===== src/rtl/pipe_ctrl_pkg.sv =====
// rtl/pipe_ctrl_pkg.sv - shared constants and state encoding for the pipeline sequencer
package pipe_ctrl_pkg;

  localparam int XLEN = 32;

  localparam logic [1:0] ST_RUN   = 2'd0;
  localparam logic [1:0] ST_DRAIN = 2'd1;
  localparam logic [1:0] ST_TRAP  = 2'd2;

  typedef enum logic [1:0] {
    S_RUN   = ST_RUN,
    S_DRAIN = ST_DRAIN,
    S_TRAP  = ST_TRAP
  } state_e;

endpackage


===== src/rtl/pipe_ctrl_hold_watchdog.sv =====
// rtl/pipe_ctrl_hold_watchdog.sv - bus stall watchdog: counts consecutive stall cycles, pulses once on timeout
//
// Ports:
//   clk_i   clock, rising edge
//   rstn_i  asynchronous active-low reset
//   hold_i  bus stall request
//   err_o   1-cycle pulse on the stall cycle that brings the count to TIMEOUT
module pipe_ctrl_hold_watchdog #(
  parameter int TIMEOUT = 255
) (
  input  logic clk_i,
  input  logic rstn_i,
  input  logic hold_i,
  output logic err_o
);

  localparam logic [7:0] CNT_MAX  = 8'(TIMEOUT);
  localparam logic [7:0] CNT_LAST = 8'(TIMEOUT - 1);

  logic [7:0] cnt_q, cnt_d;

  // Counter saturates at TIMEOUT, so the pre-terminal value is seen only once per stall.
  always_comb begin
    cnt_d = cnt_q;
    if (!hold_i) begin
      cnt_d = '0;
    end else if (cnt_q != CNT_MAX) begin
      cnt_d = cnt_q + 8'd1;
    end
  end

  always_ff @(posedge clk_i or negedge rstn_i) begin
    if (!rstn_i) begin
      cnt_q <= '0;
    end else begin
      cnt_q <= cnt_d;
    end
  end

  assign err_o = hold_i && (cnt_q == CNT_LAST);

endmodule


===== src/rtl/pipe_ctrl.sv =====
// rtl/pipe_ctrl.sv - pipeline sequencer: hold merge, jump/trap redirect, flush and trap entry
//
// Ports:
//   clk_i, rstn_i                   clock / asynchronous active-low reset
//   exPC_i                          PC of the instruction in EX
//   exJumpEn_i, exJumpAddr_i        EX taken branch/jump and target
//   exHoldReq_i, busHoldReq_i       EX multi-cycle busy, bus stall
//   clintReq_i, clintAddr_i         trap request (level) and vector
//   clintAck_o, trapRetPC_o         trap taken pulse and return PC
//   pcJumpEn_o, pcJumpAddr_o        PC register jump redirect
//   pcTrapEn_o, pcTrapAddr_o        PC register trap redirect
//   holdFlag_o                      freeze PC and pipeline registers
//   flushIF_o, flushID_o            clear IF/ID and ID/EX registers
//   busErr_o                        bus timeout pulse
module pipe_ctrl
  import pipe_ctrl_pkg::*;
#(
  parameter int FLUSH_CYCLES = 2,
  parameter int BUS_TIMEOUT  = 255
) (
  input  logic            clk_i,
  input  logic            rstn_i,
  input  logic [XLEN-1:0] exPC_i,
  input  logic            exJumpEn_i,
  input  logic [XLEN-1:0] exJumpAddr_i,
  input  logic            exHoldReq_i,
  input  logic            busHoldReq_i,
  input  logic            clintReq_i,
  input  logic [XLEN-1:0] clintAddr_i,
  output logic            clintAck_o,
  output logic [XLEN-1:0] trapRetPC_o,
  output logic            pcJumpEn_o,
  output logic [XLEN-1:0] pcJumpAddr_o,
  output logic            pcTrapEn_o,
  output logic [XLEN-1:0] pcTrapAddr_o,
  output logic            holdFlag_o,
  output logic            flushIF_o,
  output logic            flushID_o,
  output logic            busErr_o
);

  localparam logic [1:0] FLUSH_RELOAD = 2'(FLUSH_CYCLES - 1);

  state_e            state_q, state_d;
  logic [1:0]        flush_cnt_q, flush_cnt_d;
  logic [XLEN-1:0]   last_tgt_q, last_tgt_d;
  logic              redir_q;

  logic              jump_en, trap_en, hold, redirect, bus_err;

  always_comb begin
    state_d = state_q;
    jump_en = exJumpEn_i;
    trap_en = 1'b0;
    hold    = exHoldReq_i | busHoldReq_i;
    unique case (state_q)
      S_RUN: begin
        // A jump in the same cycle is taken now; the trap follows next cycle.
        if (clintReq_i) begin
          state_d = exHoldReq_i ? S_DRAIN : S_TRAP;
        end
      end
      S_DRAIN: begin
        hold = 1'b1;
        if (!clintReq_i) begin
          state_d = S_RUN;
        end else if (!exHoldReq_i) begin
          state_d = S_TRAP;
        end
      end
      S_TRAP: begin
        // Trap owns the redirect: the EX jump is dropped and nothing is held.
        jump_en = 1'b0;
        trap_en = 1'b1;
        hold    = 1'b0;
        state_d = S_RUN;
      end
      default: state_d = S_RUN;
    endcase
  end

  assign redirect = jump_en | trap_en;

  always_comb begin
    flush_cnt_d = flush_cnt_q;
    last_tgt_d  = last_tgt_q;
    if (redirect) begin
      flush_cnt_d = FLUSH_RELOAD;
      last_tgt_d  = trap_en ? clintAddr_i : exJumpAddr_i;
    end else if (flush_cnt_q != 2'd0 && !hold) begin
      flush_cnt_d = flush_cnt_q - 2'd1;
    end
  end

  always_ff @(posedge clk_i or negedge rstn_i) begin
    if (!rstn_i) begin
      state_q     <= S_RUN;
      flush_cnt_q <= '0;
      last_tgt_q  <= '0;
      redir_q     <= 1'b0;
    end else begin
      state_q     <= state_d;
      flush_cnt_q <= flush_cnt_d;
      last_tgt_q  <= last_tgt_d;
      redir_q     <= redirect;
    end
  end

  pipe_ctrl_hold_watchdog #(
    .TIMEOUT (BUS_TIMEOUT)
  ) u_watchdog (
    .clk_i  (clk_i),
    .rstn_i (rstn_i),
    .hold_i (busHoldReq_i),
    .err_o  (bus_err)
  );

  // Combinational paths are gated by reset so every output reads 0 while rstn_i is low.
  always_comb begin
    pcJumpEn_o   = rstn_i & jump_en;
    pcJumpAddr_o = rstn_i ? exJumpAddr_i : '0;
    pcTrapEn_o   = rstn_i & trap_en;
    pcTrapAddr_o = (rstn_i && trap_en) ? clintAddr_i : '0;
    clintAck_o   = rstn_i & trap_en;
    // A redirect last cycle means exPC is stale; the real next PC is the last target.
    trapRetPC_o  = (rstn_i && trap_en) ? (redir_q ? last_tgt_q : exPC_i) : '0;
    holdFlag_o   = rstn_i & hold;
    flushIF_o    = rstn_i & (redirect | (flush_cnt_q != 2'd0));
    flushID_o    = flushIF_o;
    busErr_o     = rstn_i & bus_err;
  end

endmodule


===== config.mk =====
export PLATFORM = ihp-sg13g2
export DESIGN_NAME = pipe_ctrl
export DESIGN_NICKNAME = d
export VERILOG_FILES = /design/src/rtl/pipe_ctrl_pkg.sv /design/src/rtl/pipe_ctrl_hold_watchdog.sv /design/src/rtl/pipe_ctrl.sv
export SDC_FILE = /design/constraint.sdc
export NUM_CORES = 1
export LEC_CHECK = 0
export BUFFER_PORTS_ARGS = -buffer_cell sg13g2_buf_2
export CAP_MARGIN = 20
export CELL_PAD_IN_SITES_DETAIL_PLACEMENT = 0
export CELL_PAD_IN_SITES_GLOBAL_PLACEMENT = 1
export CORE_ASPECT_RATIO = 0.75
export CORE_MARGIN = 20
export CORE_UTILIZATION = 35
export DETAILED_ROUTE_END_ITERATION = 16
export PLACE_DENSITY_LB_ADDON = 0.1
export SYNTH_ARGS = -nofsm -noshare
export SYNTH_HDL_FRONTEND = slang
export SYNTH_SLANG_ARGS = --single-unit

===== constraint.sdc =====
create_clock -name clk_i -period 1.4 [get_ports clk_i]
set_input_delay 0.28 -clock clk_i [delete_from_list [all_inputs] [get_ports clk_i]]
set_output_delay 0.28 -clock clk_i [all_outputs]
set_load 0.05 [all_outputs]

==> results of run 1 <==
[power groups by stage]
stage               Sequential (W)  Combinational (W)  Clock (W)
floorplan                  0.00191           0.000418          0
global placement           0.00193           0.000691          0
detailed placement         0.00193           0.000699          0
CTS                        0.00192           0.000703   0.000844
global route               0.00192           0.000772   0.000884
finish                     0.00192           0.000714   0.000824
[final cells by class]
class	instances	area [sq um]	area share [%]
Clock buffer	9	212	2.64
Sequential cell	45	2210	27.5
Multi-Input combinational cell	336	2980	37.1
Timing Repair Buffer	268	2560	31.8
Inverter	9	56.2	0.701
Clock inverter	3	16.3	0.203
[metal layers]
| layer | part of all wire, % | routed length (microns) | vias up | track usage [%] |
|---|---|---|---|---|
| Metal5 | 0.071 | 13 | - | 0 |
| Metal4 | 0.58 | 106 | 2 | 0 |
| Metal3 | 51 | 9280 | 18 | 15.8 |
| Metal2 | 48 | 8840 | 1568 | 18.9 |
| Metal1 | - | - | 1912 | - |
[worst max-delay path by stage]
stage	cells after the start	end	startpoint
2_1_floorplan	4	pcJumpEn_o	exJumpEn_i
5_1_grt	6	trapRetPC_o[27]	state_q[1]$_DFFE_PN0P_
4_1_cts	6	trapRetPC_o[20]	state_q[1]$_DFFE_PN0P_
3_5_place_dp	7	last_tgt_q[9]$_DFFE_PN0P_	state_q[1]$_DFFE_PN0P_
3_3_place_gp	5	busErr_o	rstn_i
6_report	6	trapRetPC_o[29]	state_q[1]$_DFFE_PN0P_
[registers in the layout, indices dropped and copies added (netlist names)]
| register | cells |
|---|---|
| flush_cnt_q | 2 |
| last_tgt_q | 32 |
| redir_q | 1 |
| state_q | 2 |
| u_watchdog.cnt_q | 8 |
[per-stage QoR]
stage	worst slack (ns)	utilization, %	cell area, sq um
after floorplan	0.0324	-	5560
after global placement	0.160	49.6	7610
after detailed placement	0.127	49.7	7620
after CTS	0.00625	51.5	7900
after global routing	-0.00756	52.3	8030
final	0.0568	52.3	8030
[logic make-up (layout without fill, tap and decap cells)]
kind of cell	after synthesis	after routing	synth area share, %
simple gates	224	224	34.8
compound gates	112	112	18.5
flops	45	45	39.8
buf+inv	45	289	6.91
[timing repair]
| item | 4_1_cts | 5_1_grt |
|---|---|---|
| resized for setup | 8 | 22 |
| setup endpoints to repair | 45 | 55 |
| setup buffers | 2 | 1 |
| pin swaps | 1 | 0 |
| gates cloned | 0 | 0 |
| hold buffers | 0 | 0 |
[critical path, cell delays in order (launching register included)]
cell	delay, ns
dfrbpq_1	0.18
nor2b_2	0.12
nand2_2	0.10
buf_4	0.13
buf_2	0.13
nor2_1	0.09
buf_4	0.14
[cell usage in the layout, fill, tap and decap left out, drive strengths merged]
cell type	n
nand2	39
o21ai	40
and4	1
nand3	1
nor3	4
nor2	34
nor4	2
buf	277
nor2b	34
and3	3
a21oi	70
nand2b	4
and2	98
or2	1
nand4	3
dfrbpq	45
inv	12
a221oi	2
==> flow_metrics.py, run 1 <==
metrics = {
    "clock_tree": {
        "cts_tree": "built",
        "ctsLongestPathBuffers": 2,
        "cts.sinks": 45,
        "cts_max_level": 3,
        "cts_buffers": 9,
        "clockRootBuffer": "buf_8",
        "clkTransAtPathRegs_ns": 0.03,
        "clk_latency_ns": 0.17,
    },
    "sta": {
        "slew_violations": 0,
        "rsz0062_at_grt": "yes",
        "tightest_slew_ns": 0.222,
        "slew_headroom_pct": 91.1,
        "hold_viol": 0,
        "max_freq_ghz": 0.744,
        "drv_fanout": 0,
        "finalSetupTns_ns": 0,
        "setup_violations": 0,
        "hold_ws_ns": 0.263,
        "period_share_pct": 95.9,
        "period_minus_slack_ns": 1.34,
        "skew_ns": 0.00178,
    },
    "detailed_routing": {
        "via_per_inst": 5.22,
        "vias": 3500,
        "drc": 0,
        "routed_wl_microns": 18200,
        "drt_iter0_markers": 107,
        "avgRoutedWirePerCell_microns": 27.2,
        "antenna_left": 0,
        "drt_first_pass_iters": 6,
    },
    "min_path": {
        "worstHoldStart": "exHoldReq_i",
        "hold_end": "state_q[1]$_DFFE_PN0P_",
        "hold-path-cell-count": 2,
        "holdCritPathClass": "primary input to flip-flop",
    },
    "power_and_ir_drop": {
        "swShare_pct": 23.6,
        "leakagePower_nw": 498,
        "seqPwrFrac_pct": 55.5,
        "pwr_density_cell_mw_per_mm2": 430,
        "power.switching_w": 0.000815,
        "ir_drop_v": 0.00618,
        "internal-power_w": 0.00264,
        "p_comb_share_pct": 20.7,
        "fin_total_pwr_w": 0.00345,
        "p_clk_share_pct": 23.9,
    },
    "floorplanning": {
        "nWellTaps": 0,
        "die_h_microns": 149,
        "fp.dieW_microns": 185,
        "initial_core_util_pct": 36.1,
        "ios": 205,
        "die_area_sq_mm": 0.0276,
        "core-area_sq_mm": 0.0153,
        "rows": 28,
    },
    "synth": {
        "synth_most_common_cell": "and2_1",
        "synth_top_area_cell": "dfrbpq_1",
        "synth_area_leaders": "dfrbpq_1, and2_1, a21oi_1",
        "yosys_warnings": 1,
        "syn_nets": 528,
        "synth_ff_type": "dfrbpq_1",
        "yosys_register_bits": 45,
        "yosysSeqAreaShare_pct": 39.8,
        "synth_common_cells": "and2_1, a21oi_1, dfrbpq_1",
        "yosysTopAreaCellShare_pct": 39.8,
        "syn_inst": 426,
        "mappedNetlistArea_sq_mm": 0.00554,
        "avgSynthCellArea_sq_um": 13.0,
        "synth.distinct_cells": 23,
    },
    "cells_and_area": {
        "syn2layout_area_growth_pct": 44.8,
        "nNetsFinal": 771,
        "post_layout_nonfiller_instances": 670,
        "fill_cells": 977,
        "drive_gt1_share_pct": 35.8,
        "insertedDiodeCount": 0,
    },
    "global_routing": {
        "grt-ovfl-total": 0,
        "antenna_found_initial": 0,
        "grt_pass1_wl_microns": 26200,
        "grt_pass1_vias": 3691,
        "grtUsageTotal_pct": 8.61,
        "grt_max_degree": 9,
    },
    "worst_setup_path": {
        "critPathRequiredTime_ns": 1.12,
        "worstPathMaxFanout": 8,
        "crit_type": "flip-flop to output pin",
        "r2r_start": "state_q[1]$_DFFE_PN0P_",
        "arrival_ns": 1.06,
        "crit_path_start_kind": "flip-flop",
        "ff2ff_path_depth": 7,
        "worstSetupEndpointType": "output pin",
        "r2r_slack_ns": 0.11,
        "rr_endpoint": "last_tgt_q[8]$_DFFE_PN0P_",
    },
    "placed_design": {
        "placed_cells": 655,
        "hpwlAfterDp_microns": 15500,
        "io_buffer_count": 204,
        "gp_congestion": 0.623,
    },
    "run_status": {
        "outcome": "completed",
    },
    "flow_run": {
        "drv_cap": 0,
    },
}
Power figures use the tool's default switching activity.
==> inputs of run 2 (changes only) <==
--- a/config.mk
+++ b/config.mk
@@ -5,13 +5,13 @@
 export SDC_FILE = /design/constraint.sdc
 export NUM_CORES = 1
 export LEC_CHECK = 0
+export ABC_AREA = 1
 export BUFFER_PORTS_ARGS = -buffer_cell sg13g2_buf_2
-export CAP_MARGIN = 20
 export CELL_PAD_IN_SITES_DETAIL_PLACEMENT = 0
 export CELL_PAD_IN_SITES_GLOBAL_PLACEMENT = 1
 export CORE_ASPECT_RATIO = 0.75
 export CORE_MARGIN = 20
-export CORE_UTILIZATION = 35
+export CORE_UTILIZATION = 34
 export DETAILED_ROUTE_END_ITERATION = 16
 export PLACE_DENSITY_LB_ADDON = 0.1
 export SYNTH_ARGS = -nofsm -noshare
==> flow_metrics.py, run 2 <==
metrics = {
    "cells_and_area": {
        "nNetsFinal": 847,
        "final_util_pct": 56.2,
        "syn2layout_area_growth_pct": 56.6,
        "final_cell_mix": "buf_2, inv_1, o21ai_1, nor2_2, a21oi_1",
        "multi_input_area_sq_mm": 0.00280,
        "fill_cells": 947,
        "final_common_cell": "buf_2",
        "final_area_sq_mm": 0.00880,
        "insertedDiodeCount": 0,
        "largest_reg_flops": 32,
        "regArea_sq_mm": 0.00221,
        "reg.largest.list": "last_tgt_q x32, u_watchdog.cnt_q x8",
        "drive_gt1_share_pct": 40.9,
        "regMostFlops": "last_tgt_q",
    },
    "global_routing": {
        "grt-ovfl-total": 0,
        "grt_pass1_vias": 3863,
        "grt_pass1_wl_microns": 26700,
        "grt_max_degree": 9,
        "antenna_found_initial": 0,
        "grtUsageTotal_pct": 8.18,
    },
    "synth": {
        "yosys_warnings": 1,
        "mappedNetlistArea_sq_mm": 0.00562,
        "avgSynthCellArea_sq_um": 11.5,
        "yosysSeqAreaShare_pct": 39.2,
        "syn_nets": 592,
        "synth.distinct_cells": 19,
        "syn_inst": 490,
        "synth_ff_type": "dfrbpq_1",
        "yosysTopAreaCellShare_pct": 39.2,
        "synth_most_common_cell": "inv_1",
        "synth_top_area_cell": "dfrbpq_1",
        "synth_area_leaders": "dfrbpq_1, o21ai_1, inv_1",
        "yosys_register_bits": 45,
        "synth_common_cells": "inv_1, o21ai_1, nor2_1",
    },
    "run_status": {
        "outcome": "completed",
    },
    "placed_design": {
        "hpwlAfterDp_microns": 15200,
        "placed_cell_area_sq_mm": 0.00805,
        "io_buffer_count": 204,
        "gp_congestion": 0.604,
    },
    "sta": {
        "rsz0062_at_grt": "yes",
        "setup_violations": 0,
        "period_share_pct": 94.9,
        "drv_fanout": 0,
        "tightest_slew_ns": 0.212,
        "hold_viol": 0,
        "slew_headroom_pct": 91.5,
        "skew_ns": 0.00269,
        "slew_violations": 0,
        "hold_ws_ns": 0.234,
        "period_minus_slack_ns": 1.33,
        "max_freq_ghz": 0.753,
    },
    "detailed_routing": {
        "wl_metal2_microns": 9570,
        "drc": 0,
        "drt_first_pass_iters": 4,
        "drt_iter0_markers": 149,
        "via_per_inst": 4.89,
        "wl_metal3_microns": 8190,
        "vias": 3646,
        "antenna_left": 0,
        "avgRoutedWirePerCell_microns": 24.0,
        "routed_wl_microns": 17900,
        "route.metal4.wl_microns": 132,
    },
    "floorplanning": {
        "die_h_microns": 151,
        "fp.dieW_microns": 188,
        "ios": 205,
        "rows": 28,
        "nWellTaps": 0,
        "die_area_sq_mm": 0.0285,
        "core-area_sq_mm": 0.0156,
        "initial_core_util_pct": 35.9,
    },
    "clock_tree": {
        "clkTransAtPathRegs_ns": 0.03,
        "cts_buffers": 9,
        "cts.sinks": 45,
        "clockRootBuffer": "buf_8",
        "cts_max_level": 3,
        "clk_latency_ns": 0.17,
        "cts_tree": "built",
        "ctsLongestPathBuffers": 2,
    },
    "worst_setup_path": {
        "crit_path_start_kind": "flip-flop",
        "critPathRequiredTime_ns": 1.12,
        "arrival_ns": 1.05,
        "worstPathMaxFanout": 8,
        "worstSetupEndpointType": "output pin",
        "crit_type": "flip-flop to output pin",
    },
    "power_and_ir_drop": {
        "ir_drop_v": 0.00867,
        "leakagePower_nw": 488,
        "fin_total_pwr_w": 0.00352,
        "pwr_density_cell_mw_per_mm2": 400,
    },
    "flow_run": {
        "drv_cap": 0,
    },
    "min_path": {
        "holdCritPathClass": "primary input to flip-flop",
    },
}
## run 2: cell types whose count changed after synthesis, moves of 4 or more
cell,previous run,this run
inv_1,7,109
nor2_1,34,67
nand2_1,38,42
a21oi_1,70,65
and2_1,98,2
o21ai_1,40,73
## run 2: final cells by class
type | count | share of cell area [%]
timing repair buffer | 276 | 33.6
multi-input combinational | 302 | 31.8
sequential | 45 | 25.1
inverter | 111 | 6.95
clock buffer | 9 | 2.41
clock inverter | 3 | 0.186
## run 2: timing repair
item,in CTS,in global routing
pin swaps,1,3
endpoints found under the setup margin,52,54
setup buffers,2,0
hold buffers,0,0
cloned,0,0
resized for setup,13,67
## run 2: through the flow
step	setup WS [ns]	setup TNS, ns	cells
after floorplan	-0.0232	-0.939	490
after global placement	0.119	0	732
after detailed placement	0.0684	0	732
after CTS	0.0170	0	746
after global routing	-0.0103	-0.0358	746
final	0.0717	0	746
## run 2: per-layer routing
layer   global-route usage [%]  up-vias  share of wire, %
Metal1                       -     2051                 -
Metal2                    19.3     1572                53
Metal3                    13.9       21                46
Metal4                       0        2              0.74
Metal5                       0        -             0.056
## run 2: worst max-delay path, cell delays in order, from the launching register on
cell and delay (ns):
dfrbpq_2 0.19, inv_1 0.05, nor2_2 0.07, inv_2 0.04, nor2_2 0.09, inv_4 0.06
buf_8 0.10, buf_2 0.10, nor2_2 0.05, buf_4 0.13
## run 2: final timing paths
| check | startpoint | endpoint | slack [ns] | cells after the start |
|---|---|---|---|---|
| setup / recovery | state_q[1]$_DFFE_PN0P_ | pcTrapAddr_o[9] | 0.07 | 9 |
| hold / removal | exHoldReq_i | state_q[1]$_DFFE_PN0P_ | 0.23 | 2 |
| setup reg to reg | state_q[1]$_DFFE_PN0P_ | last_tgt_q[31]$_DFFE_PN0P_ | 0.24 | 7 |
| hold reg to reg | state_q[1]$_DFFE_PN0P_ | state_q[0]$_DFFE_PN0P_ | 0.26 | 1 |
| max in group asynchronous | rstn_i | u_watchdog.cnt_q[7]$_DFFE_PN0P_ | 0.50 | 4 |
| min in group asynchronous | rstn_i | last_tgt_q[2]$_DFFE_PN0P_ | 0.57 | 3 |
## run 2: logic make-up (layout without fill, tap and decap cells)
group | count (synthesis) | count (layout) | share of synthesized area, %
compound gates | 138 | 138 | 22.3
buf+inv | 143 | 399 | 15.1
flops | 45 | 45 | 39.2
simple gates | 164 | 164 | 23.3
## run 2: power by group
part	internal [W]	total, W	switching [W]
Sequential	0.00186	0.00190	0.0000435
Combinational	0.000313	0.000807	0.000493
Clock	0.000479	0.000806	0.000327
Total	0.00265	0.00352	0.000864
==> inputs of run 3 (changes only) <==
--- a/config.mk
+++ b/config.mk
@@ -9,7 +9,6 @@
 export BUFFER_PORTS_ARGS = -buffer_cell sg13g2_buf_2
 export CELL_PAD_IN_SITES_DETAIL_PLACEMENT = 0
 export CELL_PAD_IN_SITES_GLOBAL_PLACEMENT = 1
-export CORE_ASPECT_RATIO = 0.75
 export CORE_MARGIN = 20
 export CORE_UTILIZATION = 34
 export DETAILED_ROUTE_END_ITERATION = 16
==> flow_metrics.py, run 3 (same netlist as run 2, synthesis figures left out) <==
metrics = {
    "clock_tree": {
        "cts.sinks": 45,
        "cts_tree": "built",
        "cts_max_level": 3,
        "clockRootBuffer": "buf_4",
        "ctsLongestPathBuffers": 2,
        "clk_latency_ns": 0.23,
        "ctsHoldBuffers": 0,
        "clkTransAtPathRegs_ns": 0.04,
        "cts_buffers": 9,
    },
    "run_status": {
        "outcome": "completed",
    },
    "global_routing": {
        "grtUsageTotal_pct": 8.56,
        "grt_pass1_vias": 3887,
        "grt_pass1_wl_microns": 27200,
        "antenna_found_initial": 0,
        "grt-ovfl-total": 0,
        "grt_max_degree": 9,
    },
    "placed_design": {
        "hpwlAfterDp_microns": 15000,
        "io_buffer_count": 204,
        "placed_cell_area_sq_mm": 0.00801,
        "placed_cells": 720,
        "gp_congestion": 0.576,
    },
    "detailed_routing": {
        "vias": 3733,
        "antenna_left": 0,
        "drt_first_pass_iters": 4,
        "routed_wl_microns": 18400,
        "wl_metal2_microns": 10700,
        "drt_iter0_markers": 156,
        "route.metal4.wl_microns": 213,
        "via_per_inst": 5.04,
        "avgRoutedWirePerCell_microns": 24.8,
        "drc": 0,
        "wl_metal3_microns": 7400,
    },
    "cells_and_area": {
        "reg.largest.list": "last_tgt_q x32, u_watchdog.cnt_q x8",
        "insertedDiodeCount": 0,
        "regMostFlops": "last_tgt_q",
        "final_cell_mix": "buf_2, inv_1, o21ai_1, nor2_2, a21oi_1",
        "final_common_cell": "buf_2",
        "final_area_sq_mm": 0.00929,
        "nNetsFinal": 842,
        "drive_gt1_share_pct": 42.9,
        "syn2layout_area_growth_pct": 65.4,
        "post_layout_nonfiller_instances": 741,
        "largest_reg_flops": 32,
    },
    "sta": {
        "tightest_slew_ns": 0.231,
        "hold_viol": 0,
        "period_minus_slack_ns": 1.39,
        "slew_headroom_pct": 90.8,
        "skew_ns": 0.00614,
        "period_share_pct": 99.1,
        "slew_violations": 0,
        "max_freq_ghz": 0.721,
        "setup_violations": 0,
        "drv_fanout": 0,
        "rsz0062_at_grt": "yes",
    },
    "worst_setup_path": {
        "slowest_delay_ns": 0.19,
        "critPathRequiredTime_ns": 1.12,
        "ff2ff_path_depth": 8,
        "worstPathMaxFanout": 7,
        "worst-path-buf-inv": 6,
        "arrival_ns": 1.11,
        "crit_chain": "inv_2, nor2_2, inv_2, nor2_2, inv_4, buf_16, buf_8, nor2_2, buf_8",
        "r2r_slack_ns": 0.29,
        "crit_cells": 9,
        "r2r_start": "state_q[1]$_DFFE_PN0P_",
        "crit_start": "state_q[1]$_DFFE_PN0P_",
        "path_delay_family": "buffers and inverters",
        "crit_path_start_kind": "flip-flop",
        "crit_type": "flip-flop to output pin",
        "path_common_cell": "nor2_2",
        "worstSetupEndpointType": "output pin",
        "rr_endpoint": "last_tgt_q[7]$_DFFE_PN0P_",
        "cp_slowest_cell": "dfrbpq_2",
    },
    "min_path": {
        "hold-path-cell-count": 2,
        "worstHoldStart": "exHoldReq_i",
        "holdCritPathClass": "primary input to flip-flop",
        "hold_end": "state_q[1]$_DFFE_PN0P_",
    },
    "flow_run": {
        "drv_cap": 0,
    },
    "floorplanning": {
        "ios": 205,
        "die_area_sq_mm": 0.0284,
        "initial_core_util_pct": 35.1,
        "nWellTaps": 0,
        "die_h_microns": 169,
        "core-area_sq_mm": 0.0160,
        "fp.dieW_microns": 169,
        "rows": 33,
    },
    "power_and_ir_drop": {
        "ir_drop_v": 0.0105,
        "seqPwrFrac_pct": 57.6,
        "pwr_density_cell_mw_per_mm2": 355,
        "power.switching_w": 0.000844,
        "p_clk_share_pct": 16.4,
        "internal-power_w": 0.00245,
        "fin_total_pwr_w": 0.00330,
        "leakagePower_nw": 501,
        "swShare_pct": 25.6,
        "p_comb_share_pct": 26.1,
    },
}
-- run 3: cell count changes in the layout (fill, tap and decap cells not counted), moves of 2 or more --
| cell | change |
|---|---|
| buf_1 | -14 |
| nor2_1 | -2 |
| nor2_2 | +2 |
| buf_8 | +22 |
| buf_16 | +3 |
| buf_4 | +14 |
| buf_2 | -30 |
-- run 3: what timing repair did --
item	in CTS	in global routing
setup buffers	6	6
setup endpoints to repair	63	64
gates resized for setup	102	50
pin swaps	2	20
-- run 3: how the worst max path moves through the flow --
stage	endpoint	slack (ns)
detailed placement	trapRetPC_o[2]	0.10
CTS	flushID_o	0.002
finish	pcTrapAddr_o[2]	0.01
global placement	trapRetPC_o[2]	0.12
global route	pcTrapAddr_o[2]	-0.09
floorplan	pcTrapAddr_o[10]	-0.02
-- run 3: final cells by class --
class                           instances  area (sq um)
Multi-Input combinational cell        302          2810
Timing Repair Buffer                  271          3520
Inverter                              111           613
Fill cell                             910          6700
Clock buffer                            9           131
Clock inverter                          3          16.3
Sequential cell                        45          2210
-- run 3: per-layer routing --
metal | share of wire [%] | vias to the layer above | GRT usage (%)
Metal1 | - | 2044 | -
Metal2 | 58 | 1632 | 22.9
Metal3 | 40 | 53 | 12.6
Metal4 | 1.2 | 4 | 0
Metal5 | 0.065 | - | 0
-- run 3: power groups by stage --
stage | registers (W) | logic [W] | clock network [W]
final | 0.00190 | 0.000860 | 0.000541
after floorplan | 0.00190 | 0.000471 | 0
after global routing | 0.00191 | 0.000936 | 0.000614
after detailed placement | 0.00192 | 0.000766 | 0
after global placement | 0.00192 | 0.000760 | 0
after CTS | 0.00190 | 0.000821 | 0.000570
-- run 3: stage by stage --
| step | hold slack [ns] | TNS, ns | util [%] | setup slack, ns |
|---|---|---|---|---|
| floorplan | 0.247 | -0.939 | - | -0.0232 |
| global placement | 0.260 | 0 | 50.1 | 0.117 |
| detailed placement | 0.272 | 0 | 50.1 | 0.104 |
| CTS | 0.163 | 0 | 55.4 | 0.00161 |
| global route | 0.150 | -3.51 | 58.1 | -0.0900 |
| finish | 0.179 | 0 | 58.1 | 0.0121 |
